**src/rtl/systolic_pkg.sv**
```systemverilog
// Shared defaults and FSM state encoding for the systolic array operand feeder.
package systolic_pkg;

  localparam int DEF_DATA_W    = 16;
  localparam int DEF_ADDR_W    = 4;
  localparam int DEF_LANES     = 3;
  localparam int DEF_DEPTH     = 4;
  localparam int DEF_BASE_ADDR = 1;

  typedef enum logic [2:0] {
    IDLE   = 3'd0,
    LOAD   = 3'd1,
    DRAIN  = 3'd2,
    STREAM = 3'd3,
    FIN    = 3'd4
  } state_e;

endpackage

```
**src/rtl/systolic_feeder_if.sv**
```systemverilog
// Operand RAM read port plus array-edge lane bus of the systolic feeder.
interface systolic_feeder_if #(
  parameter int DATA_W = 16,
  parameter int ADDR_W = 4,
  parameter int LANES  = 3
);

  logic                      ram_en;
  logic                      ram_we;
  logic [ADDR_W-1:0]         ram_addr;
  logic [DATA_W-1:0]         ram_do;
  logic [LANES*DATA_W-1:0]   lane_data;
  logic [LANES-1:0]          lane_valid;

  modport master (
    output ram_en, ram_we, ram_addr, lane_data, lane_valid,
    input  ram_do
  );

  modport slave (
    input  ram_en, ram_we, ram_addr, lane_data, lane_valid,
    output ram_do
  );

endinterface

```
**src/rtl/feeder_skew_mux.sv**
```systemverilog
// Diagonal wavefront mapping: lane i at step s carries operand k = s - i of that lane.
module feeder_skew_mux #(
  parameter int DATA_W = 16,
  parameter int LANES  = 3,
  parameter int DEPTH  = 4,
  parameter int STEP_W = 3,
  parameter int IDX_W  = 4
) (
  input  logic [LANES*DEPTH-1:0][DATA_W-1:0] buf_i,
  input  logic [STEP_W-1:0]                  step_i,
  input  logic                               en_i,
  output logic [LANES*DATA_W-1:0]            lane_data_o,
  output logic [LANES-1:0]                   lane_valid_o
);

  int               k_s;
  logic [IDX_W-1:0] idx_s;

  // Per-lane skewed selection; lanes outside their window read as zero.
  always_comb begin
    lane_data_o  = '0;
    lane_valid_o = '0;
    k_s          = 0;
    idx_s        = '0;
    for (int i = 0; i < LANES; i++) begin
      k_s = int'(step_i) - i;
      if (en_i && (k_s >= 0) && (k_s < DEPTH)) begin
        idx_s                          = IDX_W'(k_s * LANES + i);
        lane_valid_o[i]                = 1'b1;
        lane_data_o[i*DATA_W +: DATA_W] = buf_i[idx_s];
      end else begin
        lane_valid_o[i]                = 1'b0;
        lane_data_o[i*DATA_W +: DATA_W] = '0;
      end
    end
  end

endmodule

```
**src/rtl/systolic_feeder.sv**
```systemverilog
// Loads a LANES x DEPTH operand block from the RAM, then streams it skewed into the array.
module systolic_feeder
  import systolic_pkg::*;
#(
  parameter int DATA_W    = DEF_DATA_W,
  parameter int ADDR_W    = DEF_ADDR_W,
  parameter int LANES     = DEF_LANES,
  parameter int DEPTH     = DEF_DEPTH,
  parameter int BASE_ADDR = DEF_BASE_ADDR
) (
  input  logic               clk,
  input  logic               rst_n,
  input  logic               start,
  systolic_feeder_if.master  bus,
  output logic               busy,
  output logic               done
);

  localparam int N      = LANES * DEPTH;
  localparam int STEPS  = LANES + DEPTH - 1;
  localparam int CNT_W  = (N > 1) ? $clog2(N) : 1;
  localparam int STEP_W = (STEPS > 1) ? $clog2(STEPS) : 1;

  generate
    if (BASE_ADDR + N > 2 ** ADDR_W) begin : g_addr_range_chk
      $error("systolic_feeder: operand block exceeds RAM address space");
    end
  endgenerate

  state_e                       state_q;
  logic [CNT_W-1:0]             rd_cnt_q;
  logic [CNT_W-1:0]             wr_cnt_q;
  logic                         wr_vld_q;
  logic [STEP_W-1:0]            step_q;
  logic [N-1:0][DATA_W-1:0]     buf_q;
  logic                         ram_en_q;
  logic [ADDR_W-1:0]            ram_addr_q;
  logic                         busy_q;
  logic                         done_q;
  logic [LANES*DATA_W-1:0]      lane_data_s;
  logic [LANES-1:0]             lane_valid_s;

  // Block sequencer: read issue, buffer fill one cycle behind the RAM, then step counting.
  always_ff @(posedge clk or negedge rst_n) begin
    if (!rst_n) begin
      state_q    <= IDLE;
      rd_cnt_q   <= '0;
      wr_cnt_q   <= '0;
      wr_vld_q   <= 1'b0;
      step_q     <= '0;
      buf_q      <= '0;
      ram_en_q   <= 1'b0;
      ram_addr_q <= '0;
      busy_q     <= 1'b0;
      done_q     <= 1'b0;
    end else begin
      case (state_q)
        IDLE: begin
          if (start) begin
            state_q    <= LOAD;
            rd_cnt_q   <= '0;
            wr_vld_q   <= 1'b0;
            ram_en_q   <= 1'b1;
            ram_addr_q <= ADDR_W'(BASE_ADDR);
            busy_q     <= 1'b1;
          end
        end
        LOAD: begin
          if (wr_vld_q) begin
            buf_q[wr_cnt_q] <= bus.ram_do;
          end
          wr_cnt_q <= rd_cnt_q;
          wr_vld_q <= 1'b1;
          if (rd_cnt_q == CNT_W'(N - 1)) begin
            state_q    <= DRAIN;
            ram_en_q   <= 1'b0;
            ram_addr_q <= '0;
          end else begin
            rd_cnt_q   <= rd_cnt_q + CNT_W'(1);
            ram_addr_q <= ram_addr_q + ADDR_W'(1);
          end
        end
        DRAIN: begin
          buf_q[wr_cnt_q] <= bus.ram_do;
          wr_vld_q        <= 1'b0;
          step_q          <= '0;
          state_q         <= STREAM;
        end
        STREAM: begin
          if (step_q == STEP_W'(STEPS - 1)) begin
            state_q <= FIN;
            done_q  <= 1'b1;
          end else begin
            step_q <= step_q + STEP_W'(1);
          end
        end
        FIN: begin
          done_q  <= 1'b0;
          busy_q  <= 1'b0;
          state_q <= IDLE;
        end
        default: begin
          state_q  <= IDLE;
          ram_en_q <= 1'b0;
          busy_q   <= 1'b0;
          done_q   <= 1'b0;
        end
      endcase
    end
  end

  feeder_skew_mux #(
    .DATA_W (DATA_W),
    .LANES  (LANES),
    .DEPTH  (DEPTH),
    .STEP_W (STEP_W),
    .IDX_W  (CNT_W)
  ) u_skew (
    .buf_i        (buf_q),
    .step_i       (step_q),
    .en_i         (state_q == STREAM),
    .lane_data_o  (lane_data_s),
    .lane_valid_o (lane_valid_s)
  );

  assign bus.ram_en     = ram_en_q;
  assign bus.ram_we     = 1'b0;
  assign bus.ram_addr   = ram_addr_q;
  assign bus.lane_data  = lane_data_s;
  assign bus.lane_valid = lane_valid_s;
  assign busy           = busy_q;
  assign done           = done_q;

endmodule

```
**src/flat_wrapper.sv**
```systemverilog
// flat-port wrapper written by rule: the top's interface ports become plain ports
module systolic_feeder_flat import systolic_pkg::*;
#(
  parameter int DATA_W    = DEF_DATA_W,
  parameter int ADDR_W    = DEF_ADDR_W,
  parameter int LANES     = DEF_LANES,
  parameter int DEPTH     = DEF_DEPTH,
  parameter int BASE_ADDR = DEF_BASE_ADDR
)
  (clk, rst_n, start, busy, done, bus_ram_en, bus_ram_we, bus_ram_addr, bus_lane_data, bus_lane_valid, bus_ram_do);
  systolic_feeder_if #(.DATA_W(DATA_W), .ADDR_W(ADDR_W), .LANES(LANES)) bus_i ();
  input  logic clk;
  input  logic rst_n;
  input  logic start;
  output logic busy;
  output logic done;
  output wire logic [$bits(bus_i.ram_en)-1:0] bus_ram_en;
  output wire logic [$bits(bus_i.ram_we)-1:0] bus_ram_we;
  output wire logic [$bits(bus_i.ram_addr)-1:0] bus_ram_addr;
  output wire logic [$bits(bus_i.lane_data)-1:0] bus_lane_data;
  output wire logic [$bits(bus_i.lane_valid)-1:0] bus_lane_valid;
  input wire logic [$bits(bus_i.ram_do)-1:0] bus_ram_do;
  assign bus_ram_en = bus_i.ram_en;
  assign bus_ram_we = bus_i.ram_we;
  assign bus_ram_addr = bus_i.ram_addr;
  assign bus_lane_data = bus_i.lane_data;
  assign bus_lane_valid = bus_i.lane_valid;
  assign bus_i.ram_do = bus_ram_do;
  systolic_feeder #(.DATA_W(DATA_W), .ADDR_W(ADDR_W), .LANES(LANES), .DEPTH(DEPTH), .BASE_ADDR(BASE_ADDR)) u_core (.clk(clk), .rst_n(rst_n), .start(start), .bus(bus_i), .busy(busy), .done(done));
endmodule
```
**config.mk**
```make
export PLATFORM = ihp-sg13g2
export DESIGN_NAME = systolic_feeder_flat
export DESIGN_NICKNAME = d
export VERILOG_FILES = /design/src/rtl/systolic_pkg.sv /design/src/rtl/systolic_feeder_if.sv /design/src/rtl/feeder_skew_mux.sv /design/src/rtl/systolic_feeder.sv /design/src/flat_wrapper.sv
export SDC_FILE = /design/constraint.sdc
export NUM_CORES = 1
export LEC_CHECK = 0
export BUFFER_PORTS_ARGS = -buffer_cell sg13g2_buf_2
export CAP_MARGIN = 5
export CORE_MARGIN = 22
export CORE_UTILIZATION = 59
export DETAILED_ROUTE_END_ITERATION = 6
export PLACE_DENSITY = 0.9
export SETUP_SLACK_MARGIN = 0.3
export SLEW_MARGIN = 20
export SYNTH_ARGS = -nofsm -noshare
export SYNTH_HDL_FRONTEND = slang
export SYNTH_SLANG_ARGS = --single-unit
```
**constraint.sdc**
```tcl
create_clock -name clk -period 1.23 [get_ports clk]
set_input_delay 0.1845 -clock clk [delete_from_list [all_inputs] [get_ports clk]]
set_output_delay 0.1845 -clock clk [all_outputs]
set_load 0.1 [all_outputs]
```
# Word level (Yosys, flattened, before mapping)
# Cells that the tools add are included.
# Widths: inputs -> output; s select.
[classes]
add_sub_neg = 7
mul = 3
n_lt_le_gt_ge = 11
n_eq_ne = 12
mux = 37
bitwise_logic = 3
reduce_logical = 24
[ops]
columns = ["op", "count"]
rows = [
  ["$pmux 192 s2", 1],
  ["$bmux 16 s4", 3],
  ["$bwmux 192", 1],
  ["$mux 192", 1],
  ["$mux 16", 7],
  ["$demux 16 s4", 1],
  ["$lt 4x5->1 const B", 4],
  ["$mux 4", 4],
  ["$pmux 4 s2", 2],
  ["$ge 4x1->1 const B", 3],
  ["$mux 3", 4],
  ["$pmux 3 s4", 1],
  ["$reduce_and 2->1", 6],
  ["$reduce_and 3->1", 3],
  ["$reduce_or 3->1", 3],
  ["$add 4x1->4 const B", 2],
  ["$lt 4x4->1 const B", 2],
  ["$mul 4x3->4 const B", 2],
  ["$logic_and 1x1->1", 7],
  ["$mux 1", 7],
  ["$eq 3x2->1 const B", 2],
  ["$eq 3x3->1 const B", 2],
  ["$ne 2x1->1 const B", 3],
  ["$ne 2x2->1 const B", 3],
  ["other kinds (17)", 23],
]
[totals]
reg_bits = 214
input_bits = 19
out_inout_bits = 59
elab_cells = 118

# Longest topological paths before layout
# Gate-level depths: netlist of the first run.
[depth]
depth_word = 7
depth_mapped = 7

# Hierarchy
# Synthesis of the first run repeated with hierarchy kept, for this count alone.
[unflattened]
cells_unflattened = 852
hier_area_um2 = 20157.2
[by_module_without_submodules]
columns = ["mod", "instances", "cells_per_inst", "area_each_um2"]
rows = [
  ["systolic_feeder", 1, 568, 15903.0],
  ["feeder_skew_mux", 1, 284, 4254.2],
]

# Least setup slack after synthesis of the first run
# Ideal clock, no wire load.
[synth_path]
kind = "register -> output"
startpoint = "reg u_core.step_q[0]"
endpoint = "out bus_lane_data[30]"
arrival_time_ns = 1.445
required_ns = 1.046
slack_ns = -0.399
path_stages_with_launch = 7
path_cell_list = "dfrbpq_1 -> buf_2 -> buf_1 -> nand2_1 -> nand3_1 -> o21ai_1 -> o21ai_1"
[synth_via]
elab_chain_len = 6
elab_cells_between_ends = 10
classes_between = "add/sub: 2; mul: 1; order compare: 2; mux: 3; reduce/logical: 2"
[synth_lines]
columns = ["element", "line_no", "rtl"]
rows = [
  ["start: declaration", "systolic_feeder.sv:34", "logic [STEP_W-1:0] step_q;"],
  ["start signal: assignment", "systolic_feeder.sv:94", "step_q <= step_q + STEP_W'(1);"],
  ["$sub 3x1->4 *", "feeder_skew_mux.sv:26", "k_s = int'(step_i) - i;"],
  ["$mul 4x3->4", "feeder_skew_mux.sv:28", "idx_s = IDX_W'(k_s * LANES + i);"],
  ["$add 4x2->4", "feeder_skew_mux.sv:28", ""],
  ["$bmux 16 s4", "feeder_skew_mux.sv:30", "lane_data_o[i*DATA_W +: DATA_W] = buf_i[idx_s];"],
  ["$mux 16 (not written as such)", "feeder_skew_mux.sv:30", ""],
  ["$mux 16 *", "feeder_skew_mux.sv:27", "if (en_i && (k_s >= 0) && (k_s < DEPTH)) begin"],
  ["end: declaration", "flat_wrapper.sv:20", "output wire logic [$bits(bus_i.lane_data)-1:0] bus_lane_data;"],
]
# Every way passes the cells marked *; elsewhere a longest branch is shown, timed or not. The select of a mux whose other input is x is not followed.

# Worst setup path in the final report of the first run
[layout_path]
startpoint = "reg u_core.state_q[2]"
endpoint = "out bus_lane_data[20]"
[layout_via]
elab_chain_len = 4
[layout_lines]
columns = ["element", "line_no", "rtl"]
rows = [
  ["start: declaration", "systolic_feeder.sv:30", "state_e state_q;"],
  ["start signal: assignment", "systolic_feeder.sv:46", "state_q <= IDLE;"],
  ["start signal: assignment", "systolic_feeder.sv:60", "state_q <= LOAD;"],
  ["start signal: assignment", "systolic_feeder.sv:75", "state_q <= DRAIN;"],
  ["$eq 3x2->1", "systolic_feeder.sv:121", ".en_i (state_q == STREAM),"],
  ["$logic_and 1x1->1 (2 in series)", "feeder_skew_mux.sv:27", ""],
  ["$mux 16", "feeder_skew_mux.sv:27", ""],
]
# No other way between the ends.

==> flow_summary_export.csv, run 1 <==
group,metric,value,unit
cts,clockRootBuffer,"buf_8",
cts,ctsHoldBuffers,0,
setup_path,path_cells,"nand3b_1, buf_4, nor4_2, buf_8, buf_16, a22oi_1, inv_4, buf_16",
timing,fin_skew,0.00899,ns
logic_synthesis,ys_top_cells_by_area,"dfrbpq_1 57%, mux2_1 22%, mux4_1 6.4%, a22oi_1 2.0%, buf_1 1.5%",
logic_synthesis,syn-cell-area,18500,um2
floorplanning,die_x,221,um
detailed_routing,vias,8356,
power,ir_worst_vdd,14700,uV
run_status,status,"finished, violations left",
power,p_comb_frac,0.364,
floorplanning,tap_cells,0,
grt,grt_use_total,0.130,
logic_synthesis,synth_area_leader_cell,"dfrbpq_1",
logic_synthesis,netlist_instances,761,
power,switching_share,0.286,
timing,setup_viol,243,
floorplanning,core_area,30700,um2
logic_synthesis,synth_ff_type,"dfrbpq_1",
logic_synthesis,synth.top_cells.by_count,"226 x mux2_1, 214 x dfrbpq_1, 37 x buf_1",
floorplanning,start_util,0.603,
timing,fin_ws,-0.508,ns
cts,clk_latency,0.31,ns
floorplanning,fp-row-count,46,
timing,clock.fmax,575,MHz
timing,rsz0062_at_grt,"yes",
setup_path,critical_path_buf_inv_count,5,
place,hpwl,27.6,mm
logic_synthesis,ys.warnings.count,1,
detailed_routing,wire_per_inst,52.0,um
run_status,violations,"setup timing",
timing,timing.final.crit_share,1.41,
grt,grt_overflow,0,
power,pwr-share-clk,0.167,
setup_path,cp-end-kind,"output pin",
cts,cts_buffers,32,
setup_path,required,1.05,ns
cts,ctsLongestPathBuffers,3,
power,p_sw,9840,uW
grt,grt_max_degree,9,
power,power.leakage,0.708,uW
logic_synthesis,synth_nets,780,
place,pre_cts_ws,-0.0968,ns
logic_synthesis,syn_avg_cell_area,24.3,um2
power,p_int,24600,uW
final_layout,drive_gt1_frac,0.318,
detailed_routing,postRouteAntennaNets,0,
cts,htree_num_levels,2,
detailed_routing,wirelength,52.3,mm
timing,tightest_slew,0.295,ns
setup_path,cp_data_arrival_time,1.55,ns
detailed_routing,via_per_inst,8.31,
final_layout,final_area,25000,um2
power,pwr-share-seq,0.469,
timing,post-route-min-period,1.74,ns
place,placed_cell_area,22200,um2
run,drv_cap,0,
grt,grt_pass1_wl,69.8,mm
detailed_routing,drcViolationCount,0,
timing,slew_headroom,0.882,
timing,setup-tns-final,-59.47,ns
floorplanning,io_pins,78,
logic_synthesis,yosysMostFrequentCell,"mux2_1",
timing,hold_viol,0,
detailed_routing,drt_iter0_drc,940,
setup_path,crit_path_frequent_cell,"buf_16",
logic_synthesis,ys_types,31,
final_layout,fin_cells,1006,
detailed_routing,dr.pass1.iters,4,
setup_path,max_stage_delay,0.22,ns
setup_path,worstSetupPathType,"flop to output pin",
cts,cts_tree,"built",
place,gp_congestion,0.503,
logic_synthesis,synth_top_area_frac,0.566,
setup_path,slowest_stage,"nor4_2",
setup_path,crit_fanout,5,
setup_path,critPathTopFamily,"buffers and inverters",
place,io_buffers,76,
floorplanning,chipHeight,221,um
place,post-place-cells,919,
floorplanning,die_area,48900,um2
logic_synthesis,ys_seq_elements,214,
logic_synthesis,synth_seq_area_share,0.566,
cts,clock-sinks,214,
power,powerDensity,1380,nW/um2
grt,grt_pass1_vias,7951,
timing,drv_fanout,0,
final_layout,antenna_cells,0,
power,total_power,34400,uW
grt,grt_antenna_before_repair,0,
cts,clk_pin_slew,0.03,ns
setup_path,cp-start-kind,"flop",
final_layout,fin_nets,1025,
final_layout,area_growth,35.1,%
timing,slew_violations,0,
hold_path,hold_path_class,"primary input to flop",
[power by group through the flow]
| stage | logic [uW] | clock network [uW] | registers [uW] |
|---|---|---|---|
| 2_1_floorplan | 7660 | 0 | 15400 |
| 3_3_place_gp | 9870 | 0 | 15500 |
| 3_5_place_dp | 10300 | 0 | 15700 |
| 4_1_cts | 11300 | 5550 | 15900 |
| 5_1_grt | 13000 | 5930 | 16300 |
| 6_report | 12500 | 5740 | 16200 |
[path summary, 6_finish.rpt]
| check | slack (ns) | endpoint | startpoint | cells after the start |
|---|---|---|---|---|
| worst max-delay path | -0.51 | bus_lane_data[20] | u_core.state_q[2]$_DFFE_PN0P_ | 8 |
| min in group asynchronous | 0.15 | u_core.buf_q[13]$_DFFE_PN0P_ | rst_n | 1 |
| max in group asynchronous | 0.58 | u_core.buf_q[176]$_DFFE_PN0P_ | rst_n | 4 |
| worst max register to register | -0.31 | u_core.buf_q[137]$_DFFE_PN0P_ | u_core.state_q[0]$_DFFE_PN0P_ | 9 |
| worst min register to register | 0.32 | u_core.buf_q[47]$_DFFE_PN0P_ | u_core.buf_q[47]$_DFFE_PN0P_ | 1 |
| worst min-delay path | 0.11 | u_core.buf_q[5]$_DFFE_PN0P_ | bus_ram_do[5] | 2 |
[metrics by stage]
| step | hold slack [ns] | util |
|---|---|---|
| after floorplan | 0.280 | - |
| after global placement | 0.278 | 0.723 |
| after detailed placement | 0.305 | 0.723 |
| after CTS | 0.0940 | 0.800 |
| after global routing | 0.0872 | 0.814 |
| final | 0.106 | 0.814 |
[cell usage in the layout (no fill, tap or decap), types with 10 or more instances in the layout]
cell type / netlist / routed
mux2_1: 226 / 226
dfrbpq_1: 214 / 205
buf_1: 37 / 92
buf_16: 0 / 86
buf_8: 9 / 72
buf_2: 15 / 51
a22oi_1: 34 / 34
mux4_1: 31 / 31
nor2_2: 1 / 21
buf_4: 16 / 20
and2_2: 0 / 18
o21ai_1: 18 / 18
inv_4: 0 / 15
nand2_1: 23 / 13
nand2_2: 0 / 10
[cell families (layout without fill, tap and decap cells)]
kind of cell | Yosys count | count (layout) | share of synthesized area
xor+xnor | 2 | 2 | 0.00157
other cells | 1 | 1 | 0.000392
mux | 257 | 257 | 0.285
buf+inv | 103 | 348 | 0.0535
simple gates | 117 | 117 | 0.0554
flops | 214 | 214 | 0.566
compound gates | 67 | 67 | 0.0378
[metal layers]
metal	track usage	up-vias	wire (um)
Metal5	0	-	51
Metal4	0.0201	8	7300
Metal3	0.171	770	19500
Metal2	0.352	4155	25400
Metal1	-	3423	-
[what timing repair did]
item / 4_1_cts / 5_1_grt
setup buffers: 30 / 23
setup endpoints to repair: 268 / 271
resized for setup: 113 / 37
pin swaps: 28 / 24
[state kept, by name, indices dropped and copies added, names as in the netlist]
| signal | cells |
|---|---|
| u_core.wr_cnt_q | 4 |
| u_core.state_q | 3 |
| u_core.done | 1 |
| u_core.buf_q | 192 |
| u_core.bus.ram_addr | 4 |
| u_core.bus.ram_en | 1 |
| u_core.step_q | 3 |
| u_core.wr_vld_q | 1 |
| u_core.busy | 1 |
| u_core.rd_cnt_q | 4 |
[layout make-up]
type,instances,area [um2]
repair buffers,288,5630
inverters,26,238
clock buffers,33,1390
fillers,786,5700
multi-input cells,443,7240
clock inverters,1,7.26
flip-flops and latches,214,10500
tie cells,1,7.26
Note: power is estimated with default switching activity, not from simulation.
==> run 2: changes to the inputs <==
--- a/config.mk
+++ b/config.mk
@@ -10,7 +10,7 @@
 export CORE_MARGIN = 22
 export CORE_UTILIZATION = 59
 export DETAILED_ROUTE_END_ITERATION = 6
-export PLACE_DENSITY = 0.9
+export PLACE_DENSITY_LB_ADDON = 0.2
 export SETUP_SLACK_MARGIN = 0.3
 export SLEW_MARGIN = 20
 export SYNTH_ARGS = -nofsm -noshare
==> run 2 against run 1 <==
Effect of this change:
- cell count fell by 0.70%
- the flow still finishes with violations (setup timing)
- clock skew down 0.0040 ns
- highest routed layer unchanged
- sequential share of layout area is 0.23 points higher
==> flow_summary_export.csv, run 2 (synthesis gave the netlist of run 1 again) <==
group,metric,value,unit
timing,clock.fmax,652,MHz
grt,grt_max_degree,9,
setup_path,reg2reg_depth,7,
cts,clk_latency,0.30,ns
detailed_routing,wl_metal4,1.47,mm
floorplanning,core_area,30700,um2
power,pwr-share-seq,0.474,
place,hpwl,27.2,mm
power,pwr-share-clk,0.168,
setup_path,crit_fanout,7,
timing,finalHoldWorstSlack,0.110,ns
timing,setup_viol,243,
power,switching_share,0.256,
detailed_routing,dr_wl_metal3,16.8,mm
setup_path,critPathTopFamily,"buffers and inverters",
setup_path,critical_path_buf_inv_count,5,
final_layout,final_cell_mix,"226 x mux2_1, 205 x dfrbpq_1, 87 x buf_1, 86 x buf_16, 64 x buf_8",
detailed_routing,wirelength,39.7,mm
final_layout,drive_gt1_frac,0.318,
setup_path,crit_path_frequent_cell,"buf_4",
timing,tightest_slew,0.264,ns
power,p_int,24700,uW
final_layout,fin_nets,1018,
timing,slew_headroom,0.895,
setup_path,path_cells,"nand3b_1, buf_4, nor3_2, buf_2, buf_4, a22oi_1, inv_4, buf_16",
timing,setup-tns-final,-20.08,ns
setup_path,cp-start-kind,"flop",
detailed_routing,drcViolationCount,0,
timing,rsz0062_at_grt,"yes",
cts,htree_num_levels,2,
grt,grt_antenna_before_repair,0,
detailed_routing,dr.pass1.iters,4,
timing,slew_violations,0,
final_layout,largest_reg_flops,192,
final_layout,top_register,"u_core.buf_q",
run_status,status,"finished, violations left",
run_status,violations,"setup timing",
floorplanning,tap_cells,0,
setup_path,cp_data_arrival_time,1.35,ns
place,io_buffers,76,
hold_path,hold_depth,2,
cts,cts_tree,"built",
detailed_routing,drt_iter0_drc,490,
detailed_routing,vias,7255,
timing,drv_fanout,0,
grt,grt_use_total,0.105,
power,power.leakage,0.690,uW
timing,fin_ws,-0.303,ns
final_layout,antenna_cells,0,
final_layout,area_growth,34.3,%
power,powerDensity,1340,nW/um2
floorplanning,die_area,48900,um2
detailed_routing,wire_per_inst,39.8,um
floorplanning,fp-row-count,46,
grt,grt_pass1_vias,7633,
hold_path,hold_path_class,"primary input to flop",
setup_path,cp.depth,8,
timing,timing.final.crit_share,1.25,
cts,ctsLongestPathBuffers,3,
timing,hold_viol,0,
final_layout,mostFrequentLayoutCell,"mux2_1",
place,gp_congestion,0.495,
detailed_routing,postRouteAntennaNets,0,
floorplanning,die_x,221,um
setup_path,required,1.05,ns
power,p_comb_frac,0.358,
cts,clk_pin_slew,0.03,ns
grt,grt_overflow,0,
floorplanning,start_util,0.603,
floorplanning,chipHeight,221,um
run,drv_cap,0,
power,ir_worst_vdd,13200,uV
cts,clock-sinks,214,
setup_path,max_stage_delay,0.19,ns
timing,post-route-min-period,1.53,ns
setup_path,slowest_stage,"dfrbpq_2",
timing,fin_skew,0.00500,ns
setup_path,cp-end-kind,"output pin",
cts,clockRootBuffer,"buf_8",
setup_path,worstSetupPathType,"flop to output pin",
floorplanning,io_pins,78,
power,p_sw,8520,uW
grt,grt_pass1_wl,58.9,mm
detailed_routing,via_per_inst,7.26,
cts,cts_buffers,32,
detailed_routing,wl_metal2,21.4,mm
-- run 2: worst paths after layout --
path,startpoint,to,slack [ns]
setup reg to reg,u_core.state_q[1]$_DFFE_PN0P_,u_core.buf_q[36]$_DFFE_PN0P_,-0.11
hold / removal,bus_ram_do[9],u_core.buf_q[105]$_DFFE_PN0P_,0.11
max in group asynchronous,rst_n,u_core.step_q[0]$_DFFE_PN0P_,0.54
hold reg to reg,u_core.busy$_DFFE_PN0P_,u_core.busy$_DFFE_PN0P_,0.30
min in group asynchronous,rst_n,u_core.buf_q[115]$_DFFE_PN0P_,0.30
setup / recovery,u_core.state_q[2]$_DFFE_PN0P_,bus_lane_data[23],-0.30
-- run 2: routing by layer --
layer | GRT usage | up-vias | part of all wire
Metal1 | - | 3409 | -
Metal4 | 0.00292 | 2 | 0.037
Metal3 | 0.158 | 233 | 0.42
Metal2 | 0.272 | 3611 | 0.54
Metal5 | 0 | - | 0.00018
-- run 2: what timing repair did --
action / CTS / global route
hold buffers: 0 / 0
setup endpoints to repair: 269 / 264
setup buffers: 29 / 13
gates resized for setup: 95 / 34
pin swaps: 53 / 38
-- run 2: final cells by class --
type                            instances  area, um2
Sequential cell                       214      10500
Multi-Input combinational cell        443       7240
Fill cell                             903       5840
Timing Repair Buffer                  281       5490
Clock buffer                           33       1390
Inverter                               26        241
Clock inverter                          1       7.26
Tie cell                                1       7.26
-- run 2: power by group through the flow --
stage | Combinational, uW | Clock (uW) | Sequential, uW
2_1_floorplan | 7660 | 0 | 15400
3_5_place_dp | 10300 | 0 | 15700
3_3_place_gp | 9990 | 0 | 15500
4_1_cts | 11300 | 5550 | 15700
6_report | 11900 | 5570 | 15800
5_1_grt | 12400 | 5800 | 16000
-- run 2: metrics by stage --
stage           util  total power, uW  instances  cell area (um2)  setup slack, ns
2_1_floorplan      -            23000        761            19200           -0.391
3_3_place_gp   0.726            25500        923            22300          -0.0391
3_5_place_dp   0.726            26000        923            22300          -0.0951
4_1_cts        0.798            32500        986            24500           -0.317
5_1_grt        0.810            34200        999            24900           -0.377
6_report       0.810            33200        999            24900           -0.303
